[src/rtl/vin_pulsecounter_pkg.sv]
// Shared definitions for the vin_pulsecounter gate sequencer: FSM encoding and
// saturation limit helpers parameterised by accumulator width.
package vin_pulsecounter_pkg;

  typedef enum logic [1:0] {
    IDLE  = 2'd0,
    ARM   = 2'd1,
    COUNT = 2'd2
  } state_t;

  localparam int COUNT_W_DEF = 16;
  localparam int GATE_W_DEF  = 32;

  // Largest positive value of a w-bit two's complement number
  function automatic longint sat_max(input int w);
    return (64'sd1 <<< (w - 1)) - 64'sd1;
  endfunction

  // Most negative value of a w-bit two's complement number
  function automatic longint sat_min(input int w);
    return -(64'sd1 <<< (w - 1));
  endfunction

endpackage

[src/rtl/vin_pulsecounter_sync.sv]
// Two-flop synchroniser plus rising-edge detector for one asynchronous pulse pin.
// evt is high for one cycle; the count lands on the third clk edge after the pin
// is first sampled high.
module vin_pulsecounter_sync (
  input  logic clk,
  input  logic RESET,
  input  logic pin,
  output logic evt
);

  logic s1, s2, s3;

  // Synchroniser chain with a trailing history flop for edge detection
  always_ff @(posedge clk) begin
    if (RESET) begin
      s1 <= 1'b0;
      s2 <= 1'b0;
      s3 <= 1'b0;
    end else begin
      s1 <= pin;
      s2 <= s1;
      s3 <= s2;
    end
  end

  assign evt = s2 & ~s3;

endmodule

[src/rtl/vin_pulsecounter_gate.sv]
// Gate-time sequencer: counts synchronised UP/DOWN edges into a saturating signed
// accumulator over back-to-back windows of gate_cycles clocks and publishes one
// snapshot per window with a single-cycle valid strobe.
module vin_pulsecounter_gate
  import vin_pulsecounter_pkg::*;
#(
  parameter int COUNT_W = COUNT_W_DEF,
  parameter int GATE_W  = GATE_W_DEF
) (
  input  logic               clk,
  input  logic               RESET,
  input  logic               enable,
  input  logic [GATE_W-1:0]  gate_cycles,
  input  logic               UP,
  input  logic               DOWN,
  output logic [COUNT_W-1:0] count_out,
  output logic               valid,
  output logic               overflow,
  output logic               busy
);

  localparam logic signed [COUNT_W:0] ACC_MAX = (COUNT_W + 1)'(sat_max(COUNT_W));
  localparam logic signed [COUNT_W:0] ACC_MIN = (COUNT_W + 1)'(sat_min(COUNT_W));
  localparam logic signed [COUNT_W:0] ONE     = (COUNT_W + 1)'(1);

  state_t                    state, state_nxt;
  logic [GATE_W-1:0]         gate_cnt;
  logic [GATE_W-1:0]         gate_load;
  logic signed [COUNT_W-1:0] acc;
  logic                      ovf;
  logic                      up_evt, dn_evt;
  logic signed [COUNT_W:0]   sum_ext;
  logic [COUNT_W-1:0]        acc_sat;
  logic                      clamp;
  logic                      last;

  vin_pulsecounter_sync u_sync_up (
    .clk   (clk),
    .RESET (RESET),
    .pin   (UP),
    .evt   (up_evt)
  );

  vin_pulsecounter_sync u_sync_dn (
    .clk   (clk),
    .RESET (RESET),
    .pin   (DOWN),
    .evt   (dn_evt)
  );

  // A zero window length still produces a one-cycle window
  assign gate_load = (gate_cycles == '0) ? GATE_W'(1) : gate_cycles;
  assign last      = (state == COUNT) && enable && (gate_cnt == GATE_W'(1));
  assign busy      = (state != IDLE);

  // Next accumulator value, widened by one bit so clamping never wraps
  always_comb begin
    sum_ext = {acc[COUNT_W-1], acc};
    if (up_evt && !dn_evt)      sum_ext = sum_ext + ONE;
    else if (dn_evt && !up_evt) sum_ext = sum_ext - ONE;
    clamp   = 1'b0;
    acc_sat = sum_ext[COUNT_W-1:0];
    if (sum_ext > ACC_MAX) begin
      acc_sat = ACC_MAX[COUNT_W-1:0];
      clamp   = 1'b1;
    end else if (sum_ext < ACC_MIN) begin
      acc_sat = ACC_MIN[COUNT_W-1:0];
      clamp   = 1'b1;
    end
  end

  // State register
  always_ff @(posedge clk) begin
    if (RESET) state <= IDLE;
    else       state <= state_nxt;
  end

  // Next-state logic; dropping enable aborts from any active state
  always_comb begin
    state_nxt = state;
    unique case (state)
      IDLE:    if (enable) state_nxt = ARM;
      ARM:     state_nxt = enable ? COUNT : IDLE;
      COUNT:   if (!enable) state_nxt = IDLE;
      default: state_nxt = IDLE;
    endcase
  end

  // Gate counter, accumulator and published snapshot
  always_ff @(posedge clk) begin
    if (RESET) begin
      gate_cnt  <= '0;
      acc       <= '0;
      ovf       <= 1'b0;
      count_out <= '0;
      overflow  <= 1'b0;
      valid     <= 1'b0;
    end else begin
      valid <= 1'b0;
      if (state == ARM) begin
        gate_cnt <= gate_load;
        acc      <= '0;
        ovf      <= 1'b0;
      end else if (last) begin
        // Window closes and the next one opens on the same edge
        count_out <= acc_sat;
        overflow  <= ovf | clamp;
        valid     <= 1'b1;
        acc       <= '0;
        ovf       <= 1'b0;
        gate_cnt  <= gate_load;
      end else if (state == COUNT && enable) begin
        acc      <= acc_sat;
        ovf      <= ovf | clamp;
        gate_cnt <= gate_cnt - GATE_W'(1);
      end
    end
  end

endmodule
[config.mk]
export PLATFORM = ihp-sg13g2
export DESIGN_NAME = vin_pulsecounter_gate
export DESIGN_NICKNAME = d
export VERILOG_FILES = /design/src/rtl/vin_pulsecounter_pkg.sv /design/src/rtl/vin_pulsecounter_sync.sv /design/src/rtl/vin_pulsecounter_gate.sv
export SDC_FILE = /design/constraint.sdc
export NUM_CORES = 1
export LEC_CHECK = 0
export BUFFER_PORTS_ARGS = -buffer_cell sg13g2_buf_2
export CAP_MARGIN = 20
export CORE_MARGIN = 20
export CORE_UTILIZATION = 24
export DETAILED_ROUTE_END_ITERATION = 7
export GPL_ROUTABILITY_DRIVEN = 0
export PLACE_DENSITY = 0.44
export SYNTH_ARGS = -nofsm -noshare
export SYNTH_HDL_FRONTEND = slang
export SYNTH_SLANG_ARGS = --single-unit
[constraint.sdc]
create_clock -name clk -period 3.78 [get_ports clk]
set_clock_uncertainty 0.15 [all_clocks]
set_input_delay 0.378 -clock clk [delete_from_list [all_inputs] [get_ports clk]]
set_output_delay 0.378 -clock clk [all_outputs]
set_load 0.1 [all_outputs]
==> results by group, run 1 <==
Power
  • Overall Power: 2.22 mW
  • Cell Pwr Density: 216 nW/um^2
  • Worst VDD drop: 3.68 mV
  • Leakage power: 1600 nW

Placement
  • DP Wirelength: 16000 um
  • DP Worst Slack: 1.55 ns
  • I/O Buffers: 55
  • Dpl cells: 694

Logic synthesis
  • Synth Register Bits: 75
  • Post-synth top area cell: dfrbpq_1
  • Post-synth top area share: 42.0%
  • Synth cell count leaders: dfrbpq_1 (75), nor2_1 (55), a21oi_1 (46)
  • Synth Warn #: 1
  • Syn avg cell area: 15.0 sq um
  • Post-synthesis sequential area ratio: 42.0%
  • Synth cell types: 37
  • Complex-gate fraction of the synthesized area: 15.1%
  • Largest cells by area after synthesis: dfrbpq_1 (42%), a21oi_1 (4.8%), o21ai_1 (4.7%)
  • Multiplexer area fraction after synthesis: 1.87%
  • Xor-xnor portion of the synthesized cell area: 3.98%
  • Cell area after synthesis: 8750 sq um
  • Post-Synthesis Cells: 582
  • Main synth FF type: dfrbpq_1
  • Count leader, synth: dfrbpq_1
  • Largest family of logic cells by synthesized area: simple AND/OR/NAND/NOR gates
  • Simple-gate share of the synthesized area: 29.4%

Clock tree
  • CTS H-tree depth: 4
  • CTS root buffer: buf_8
  • CTS sink cnt: 75
  • Clk Latency, worst-skew pair: 0.30 ns
  • Max Buffers Root-to-Sink: 2
  • Post-cts hold buffer count: 0
  • TritonCTS buffer count: 17
  • TritonCTS clock tree: built
  • Setup bufs post-CTS: 0
  • Reg clk slew, reported paths: 0.03 ns
  • Post-CTS resize count: 0

Route
  • Vias per cell: 6.10
  • DRT iter0 DRCs: 227
  • Antenna Nets Post-Route: 0
  • # DRC: 0
  • Via count: 4369
  • WL Metal3: 9670 um
  • Metal4 WL: 427 um
  • Router iterations before antenna repair: 4
  • Wl on Metal2: 10600 um
  • Routed WL: 20700 um
  • Routed WL per cell: 28.9 um

Floorplanning
  • Top-level I/O count: 56
  • # rows: 49
  • Die height: 231 um
  • Die ar.: 53300 sq um
  • Die Width: 231 um
  • Core area: 35300 sq um
  • Initial Util: 24.8%
  • N_taps: 0

GRT
  • First-pass GRT wire length: 31700 um
  • Vias in the first global route: 4576
  • Total Routing Usage GR: 5.26%
  • Largest net degree at the start of global routing: 17
  • Antenna violations before repair: 0
  • Total grt overflow: 0

Outcome
  • Failing checks: max-fanout violations
  • Status: complete, but fails checks

STA
  • Setup TNS: 0 ns
  • Worst-Margin Slew: 0.543 ns
  • Slew HR: 78.3%
  • Fin. Hold Viols: 0
  • Minimum clock period: 2.11 ns
  • Max Freq: 0.473 GHz
  • Max-slew violation count: 0
  • Period utilisation layout: 55.9%
  • RSZ-0062 raised after global routing: false
  • # setup viols final: 0
  • Max-fanout violation count: 1
  • Post-route setup slack: 1.67 ns

Layout
  • Layout Nets: 750
  • Post-layout utilization of the core: 29.2%
  • Non-Filler Instances: 716
  • Synthesis-to-finish area growth: 17.6%
  • ANT cells: 0
  • Layout cell share with drive strength beyond 1: 12.3%

Setup path
  • CP Capture Type: register
  • Crit path DAT: 2.13 ns
  • Crit Path Category: register to register
  • Worst path top cell family by delay: simple AND/OR/NAND/NOR gates
  • Reg-to-reg setup timing slack: 1.67 ns
  • Crit-path slowest cell: nor4_2
  • Crit-path cells: nor4_2, nand4_1, buf_1, nor4_2, buf_1, nor2_1, nor3_1
  • Crit-path max cell delay: 0.46 ns
  • CP required: 3.80 ns
  • Crit start category: register
  • Buf/Inv on CP: 2
  • CP max FO: 8

Flow run
  • Max_cap viols: 0

Min path
  • HP Class: primary input to register
## sequential cells by signal, indices dropped and copies added, names as in the netlist
register / flops
acc: 16
count_out: 16
gate_cnt: 32
overflow: 1
ovf: 1
state: 2
u_sync_dn.s1: 1
u_sync_dn.s2: 1
u_sync_dn.s3: 1
u_sync_up.s1: 1
u_sync_up.s2: 1
u_sync_up.s3: 1
valid: 1
## cell usage in the layout, fill, tap and decap left out, types with 9 or more instances in the layout
cell and instances:
a21oi_1 46, a221oi_1 13, a22oi_1 21, and2_1 17
and3_1 9, buf_1 39, buf_16 16, buf_2 55
dfrbpq_1 75, inv_1 25, mux2_1 9, nand2_1 34
nand2b_1 13, nand3_1 18, nor2_1 55, nor2b_1 14
nor3_1 31, nor4_1 26, o21ai_1 45, or4_1 10
tiehi 75, xnor2_1 17
## report_power, final
part / internal (mW) / switching (mW) / total [mW]
combinational: 0.0647 / 0.110 / 0.175
sequential: 1.11 / 0.0157 / 1.12
clock: 0.637 / 0.289 / 0.928
## final cells by class
type | instances | area [sq um]
Clock buffer | 17 | 749
Clock inverter | 5 | 27.2
Fill cell | 2443 | 25000
Inverter | 20 | 109
Multi-Input combinational cell | 430 | 4410
Sequential cell | 75 | 3670
Tie cell | 75 | 544
Timing Repair Buffer | 94 | 782
## routing by layer
metal	global-route usage [%]	vias up	share of wire (%)
Metal1	-	2320	-
Metal3	8.82	77	47
Metal5	0	-	0
Metal4	0	0	2.1
Metal2	12.6	1972	51
## stage by stage
stage / instance area [sq um] / hold slack [ns]
final: 10300 / 0.0783
after global routing: 10300 / 0.0537
after CTS: 10300 / 0.0554
after detailed placement: 9510 / 0.102
after global placement: 9510 / 0.104
after floorplan: 9290 / 0.0964
## final timing paths
check / startpoint / end / cells past startpoint
max: gate_cnt[15] / overflow / 7
min: UP / u_sync_up.s1 / 2
max reg2reg: gate_cnt[15] / overflow / 7
min reg2reg: u_sync_up.s1 / u_sync_up.s2 / 1
## cell families (layout without fill, tap and decap cells)
group,after synthesis,count (layout)
DFF,75,75
muxes,9,9
buffers and inverters,76,136
other,1,75
AOI/OAI and AO/OA,131,131
xor gates and xnor gates,24,24
and+or+nand+nor,266,266
(Power assumes the default switching activity.)
==> run 2: changes to the inputs <==
--- a/config.mk
+++ b/config.mk
@@ -5,6 +5,7 @@
 export SDC_FILE = /design/constraint.sdc
 export NUM_CORES = 1
 export LEC_CHECK = 0
+export ABC_AREA = 1
 export BUFFER_PORTS_ARGS = -buffer_cell sg13g2_buf_2
 export CAP_MARGIN = 20
 export CORE_MARGIN = 20
==> constraint.sdc (replaced) <==
create_clock -name clk -period 2.2 [get_ports clk]
set_clock_uncertainty 0.15 [all_clocks]
set_input_delay 0.22 -clock clk [delete_from_list [all_inputs] [get_ports clk]]
set_output_delay 0.22 -clock clk [all_outputs]
set_load 0.1 [all_outputs]
==> run 2 against run 1 <==
Compared with the run above:
- the flow still finishes with violations (max-fanout violations)
- die area decreased by 5.8%
- wire length fell by 6.8%
- clock power up 70%
- power increased by 78%
==> results by group, run 2 <==
Logic synthesis
  • Multiplexer area fraction after synthesis: 0%
  • Post-synth top area share: 45.1%
  • Post-synth top area cell: dfrbpq_1
  • Synth Register Bits: 75
  • Synth cell types: 29
  • Xor-xnor portion of the synthesized cell area: 3.75%
  • Post-synthesis sequential area ratio: 45.1%
  • Main synth FF type: dfrbpq_1
  • Complex-gate fraction of the synthesized area: 20.5%
  • Simple-gate share of the synthesized area: 22.9%
  • Cell area after synthesis: 8140 sq um
  • Synth Warn #: 1
  • Post-Synthesis Cells: 582
  • Largest family of logic cells by synthesized area: simple AND/OR/NAND/NOR gates
  • Synth cell count leaders: nor2_1 (84), o21ai_1 (83), dfrbpq_1 (75)
  • Syn avg cell area: 14.0 sq um
  • Largest cells by area after synthesis: dfrbpq_1 (45%), o21ai_1 (9.3%), nor2_1 (7.5%)
  • Count leader, synth: nor2_1

STA
  • Max-slew violation count: 0
  • Max Freq: 0.475 GHz
  • # setup viols final: 0
  • Period utilisation layout: 95.6%
  • Max-fanout violation count: 1
  • Worst hold margin: 0.0186 ns
  • Slew HR: 82.8%
  • Fin. Hold Viols: 0
  • RSZ-0062 raised after global routing: true
  • Minimum clock period: 2.10 ns
  • Worst-Margin Slew: 0.432 ns

Route
  • Routed WL per cell: 24.1 um
  • Wl on Metal2: 10500 um
  • DRT iter0 DRCs: 206
  • Routed WL: 19300 um
  • # DRC: 0
  • Router iterations before antenna repair: 4
  • Via count: 4500
  • Antenna Nets Post-Route: 0
  • Metal4 WL: 270 um
  • Vias per cell: 5.63
  • WL Metal3: 8530 um

Clock tree
  • Max Buffers Root-to-Sink: 2
  • TritonCTS clock tree: built
  • CTS root buffer: buf_8
  • TritonCTS buffer count: 17
  • CTS H-tree depth: 4
  • Clk Latency, worst-skew pair: 0.30 ns
  • CTS sink cnt: 75
  • Reg clk slew, reported paths: 0.03 ns

Layout
  • Layout Nets: 833
  • Fill count: 2280
  • Area of the multi-input gates: 3860 sq um
  • Commonest non-fill, non-tap cell in the layout: nor2_1
  • Biggest regs: gate_cnt: 32 flops, acc: 16 flops, count_out: 16 flops
  • Layout cell share with drive strength beyond 1: 12.8%
  • Synthesis-to-finish area growth: 30.9%
  • Fin area: 10700 sq um
  • Max reg flops: 32
  • Most frequent cells in the layout: nor2_1 (84), o21ai_1 (83), tiehi (75)
  • Top reg by flops: gate_cnt
  • ANT cells: 0
  • Reg area: 3680 sq um

Floorplanning
  • Core area: 33400 sq um
  • Die Width: 224 um
  • Top-level I/O count: 56
  • N_taps: 0
  • Die height: 224 um
  • # rows: 48
  • Initial Util: 24.4%
  • Die ar.: 50200 sq um

Setup path
  • CP required: 2.23 ns
  • Crit path DAT: 2.13 ns
  • CP max FO: 4
  • Crit Path Category: register to register
  • Crit start category: register
  • CP Capture Type: register

Power
  • Worst VDD drop: 9.39 mV
  • Leakage power: 1460 nW
  • Cell Pwr Density: 371 nW/um^2
  • Overall Power: 3.96 mW

Flow run
  • Max_cap viols: 0

GRT
  • Vias in the first global route: 4654
  • Total grt overflow: 0
  • Total Routing Usage GR: 5.21%
  • First-pass GRT wire length: 29900 um
  • Largest net degree at the start of global routing: 17
  • Antenna violations before repair: 0

Min path
  • HP Class: primary input to register

Outcome
  • Failing checks: max-fanout violations
  • Status: complete, but fails checks

Placement
  • I/O Buffers: 55
  • Dpl cell area: 9320 sq um
  • DP Wirelength: 15200 um
-- run 2: changes by cell type after synthesis, sizes merged, moves of 19 or more --
cell   change
nor2      +36
nor3      -19
o21ai     +38
inv       +42
nor4      -21
buf       -25
-- run 2: where the power goes --
part	internal, mW	switching (mW)
sequential	1.91	0.0295
combinational	0.169	0.260
clock	1.10	0.486
total	3.18	0.776
-- run 2: metal layers --
layer   vias to the layer above  part of all wire [%]  track usage (%)
Metal1                     2409                     -                -
Metal2                     2020                    54             12.8
Metal3                       65                    44             8.50
Metal4                        6                   1.4                0
Metal5                        -                  0.13                0
-- run 2: worst max-delay path, stage by stage (launching register included) --
cell and delay [ns]:
dfrbpq_2 0.20, nor2_2 0.08, nand3_1 0.17, nor3_2 0.12, nand4_1 0.19, nor3_2 0.10
nand3_1 0.16, buf_1 0.11, nor3_2 0.06, nor2_1 0.04, nand2_1 0.04, nand3_1 0.17
buf_2 0.14, o21ai_1 0.07, nor2_1 0.10, nor2_1 0.06
-- run 2: kinds of logic after synthesis --
group           after synthesis
compound gates              172
xor+xnor                     21
buf+inv                      93
flops                        75
other cells                   1
simple gates                220
-- run 2: layout make-up --
cell class	count	area share (%)
Clock buffer	17	7.03
Clock inverter	5	0.255
Inverter	62	3.34
Sequential cell	75	34.5
Multi-Input combinational cell	413	36.2
Timing Repair Buffer	152	13.6
Tie cell	75	5.11
-- run 2: repair_timing --
action                                  CTS  global route
endpoints found under the setup margin    0            32
setup buffers                             0            17
gates resized for setup                   0            10
hold endpoints to repair                 26             0
hold buffers                             24             0
-- run 2: worst paths after layout --
path | start | to | slack, ns | cells past startpoint
max | acc[0] | count_out[0] | 0.1 | 15
min | gate_cycles[23] | gate_cnt[23] | 0.02 | 3
max reg2reg | acc[0] | count_out[0] | 0.1 | 15
min reg2reg | u_sync_dn.s1 | u_sync_dn.s2 | 0.11 | 1
-- run 2: through the flow --
step | utilization, % | TNS [ns] | worst slack (ns) | instances
6_report | 32.0 | 0 | 0.0967 | 799
5_1_grt | 32.0 | -0.0890 | -0.0648 | 799
4_1_cts | 31.4 | 0 | 0.0217 | 782
3_5_place_dp | 27.9 | 0 | 0.0355 | 736
3_3_place_gp | 27.9 | 0 | 0.0985 | 736
2_1_floorplan | - | 0 | 0.427 | 656
==> run 3: changes to the inputs <==
--- a/config.mk
+++ b/config.mk
@@ -8,6 +8,7 @@
 export ABC_AREA = 1
 export BUFFER_PORTS_ARGS = -buffer_cell sg13g2_buf_2
 export CAP_MARGIN = 20
+export CORE_ASPECT_RATIO = 1.2
 export CORE_MARGIN = 20
 export CORE_UTILIZATION = 24
 export DETAILED_ROUTE_END_ITERATION = 7
==> run 3 against run 2 <==
Compared with the run above:
- the run still ends with max-fanout violations unresolved
- clock power is essentially flat
- critical path depth fell by 1
- wire length is 0.59% lower
- worst hold slack improved by 0.0026 ns
- combinational power is essentially flat
- register-to-register slack better by 0.03 ns
- non-clock buffer count grew 1
- sequential power about the same
- count of clock-buffer cells in the layout did not move
- core utilization grew 0.49 points
- final cell count increased by 0.13%
- critical path type unchanged
- largest cell class unchanged
- highest routed layer is now Metal4
==> results by group, run 3 (synthesis gave the netlist of run 2 again) <==
Power
  • Leakage power: 1430 nW
  • Logic pwr share: 11.0%
  • Cell Pwr Density: 369 nW/um^2
  • Sw Pwr: 0.756 mW
  • Sw frac: 19.2%
  • Clock power frac: 39.7%
  • P_int: 3.18 mW
  • Worst VDD drop: 3.15 mV
  • Sequential Power Share: 49.3%

GRT
  • Total Routing Usage GR: 5.27%
  • First-pass GRT wire length: 29900 um
  • Antenna violations before repair: 0
  • Vias in the first global route: 4686
  • Largest net degree at the start of global routing: 17
  • Total grt overflow: 0

Clock tree
  • TritonCTS buffer count: 17
  • Max Buffers Root-to-Sink: 2
  • CTS H-tree depth: 4
  • TritonCTS clock tree: built
  • CTS sink cnt: 75
  • CTS root buffer: buf_8
  • Reg clk slew, reported paths: 0.03 ns
  • Clk Latency, worst-skew pair: 0.30 ns

Floorplanning
  • Die Width: 208 um
  • # rows: 52
  • Core area: 32900 sq um
  • Die height: 242 um
  • N_taps: 0
  • Die ar.: 50300 sq um
  • Top-level I/O count: 56
  • Initial Util: 24.7%

Layout
  • Fill count: 2251
  • Layout Nets: 834
  • Biggest regs: gate_cnt: 32 flops, acc: 16 flops, count_out: 16 flops
  • Commonest non-fill, non-tap cell in the layout: nor2_1
  • ANT cells: 0
  • Top reg by flops: gate_cnt
  • Most frequent cells in the layout: nor2_1 (84), o21ai_1 (83), dfrbpq_1 (75), tiehi (75), inv_1 (66)
  • Layout cell share with drive strength beyond 1: 11.9%
  • Max reg flops: 32
  • Synthesis-to-finish area growth: 31.3%
  • Non-Filler Instances: 800

STA
  • Max-fanout violation count: 1
  • RSZ-0062 raised after global routing: false
  • Minimum clock period: 2.08 ns
  • Worst-Margin Slew: 0.385 ns
  • Fin. Hold Viols: 0
  • Setup TNS: 0 ns
  • # setup viols final: 0
  • Period utilisation layout: 94.4%
  • Slew HR: 84.6%
  • Max-slew violation count: 0
  • Max Freq: 0.482 GHz

Route
  • # DRC: 0
  • DRT iter0 DRCs: 191
  • Vias per cell: 5.69
  • Routed WL: 19200 um
  • Via count: 4554
  • Router iterations before antenna repair: 5
  • Routed WL per cell: 24.0 um
  • Antenna Nets Post-Route: 0

Setup path
  • CP startpoint: acc[0]
  • Reg-to-reg setup timing slack: 0.12 ns
  • Crit Path Category: register to register
  • Crit path DAT: 2.11 ns
  • CP Capture Type: register
  • Reg-to-Reg Start: acc[0]
  • CP max FO: 6
  • Crit start category: register
  • CP required: 2.23 ns

Min path
  • HP Class: primary input to register
  • Min-delay src: gate_cycles[17]

Outcome
  • Status: complete, but fails checks
  • Failing checks: max-fanout violations

Placement
  • Dpl cells: 743
  • I/O Buffers: 55
  • DP Wirelength: 15300 um

Flow run
  • Max_cap viols: 0
## run 3: path summary, 6_finish.rpt
| check | end | cells past startpoint |
|---|---|---|
| hold / removal | gate_cnt[17] | 3 |
| setup reg to reg | count_out[3] | 14 |
| setup / recovery | count_out[3] | 14 |
| hold reg to reg | u_sync_up.s2 | 1 |
## run 3: timing repair
action	4_1_cts	5_1_grt
endpoints found under the hold margin	29	0
endpoints found under the setup margin	2	19
pin swaps	1	4
hold buffers	28	0
resized for setup	0	2
setup buffers	1	6
## run 3: power by group through the flow
stage                     combinational (mW)  sequential (mW)  clock, mW
after floorplan                        0.280             1.95          0
after CTS                              0.429             1.94       1.61
after detailed placement               0.395             1.96          0
after global routing                   0.486             1.95       1.68
final                                  0.433             1.94       1.56
after global placement                 0.395             1.96          0
## run 3: stage by stage
| stage | power [mW] | util, % | hold slack (ns) | setup slack, ns | cell area, sq um |
|---|---|---|---|---|---|
| 6_report | 3.94 | 32.4 | 0.0212 | 0.124 | 10700 |
| 3_5_place_dp | 2.35 | 28.5 | 0.103 | 0.00456 | 9380 |
| 3_3_place_gp | 2.35 | 28.5 | 0.102 | 0.0389 | 9380 |
| 4_1_cts | 3.98 | 32.3 | 0.000400 | 0.0970 | 10600 |
| 2_1_floorplan | 2.23 | - | 0.0964 | 0.427 | 8680 |
| 5_1_grt | 4.11 | 32.4 | 0.00503 | 0.00394 | 10700 |
## run 3: worst max-delay path, cell delays in order, from the launching register on
cell	delay, ns
dfrbpq_1	0.21
nor2_2	0.09
nand3_1	0.17
nor3_2	0.12
nand4_1	0.21
nor3_2	0.10
nand3_1	0.16
nor2_2	0.09
nand4_1	0.14
buf_4	0.14
inv_8	0.03
buf_1	0.11
o21ai_1	0.11
nor2_1	0.09
nor2_1	0.05
## run 3: cell type report
type                            instances  area, sq um  area share (%)
Timing Repair Buffer                  153         1500            14.0
Sequential cell                        75         3670            34.4
Clock inverter                          5         27.2           0.255
Tie cell                               75          544            5.10
Inverter                               62          350            3.28
Multi-Input combinational cell        413         3840            35.9
Clock buffer                           17          749            7.01
## run 3: metal layers
layer | wire length [um] | GRT usage [%]
Metal2 | 10700 | 13.6
Metal3 | 7930 | 8.03
Metal5 | 0 | 0
Metal4 | 502 | 0.0263
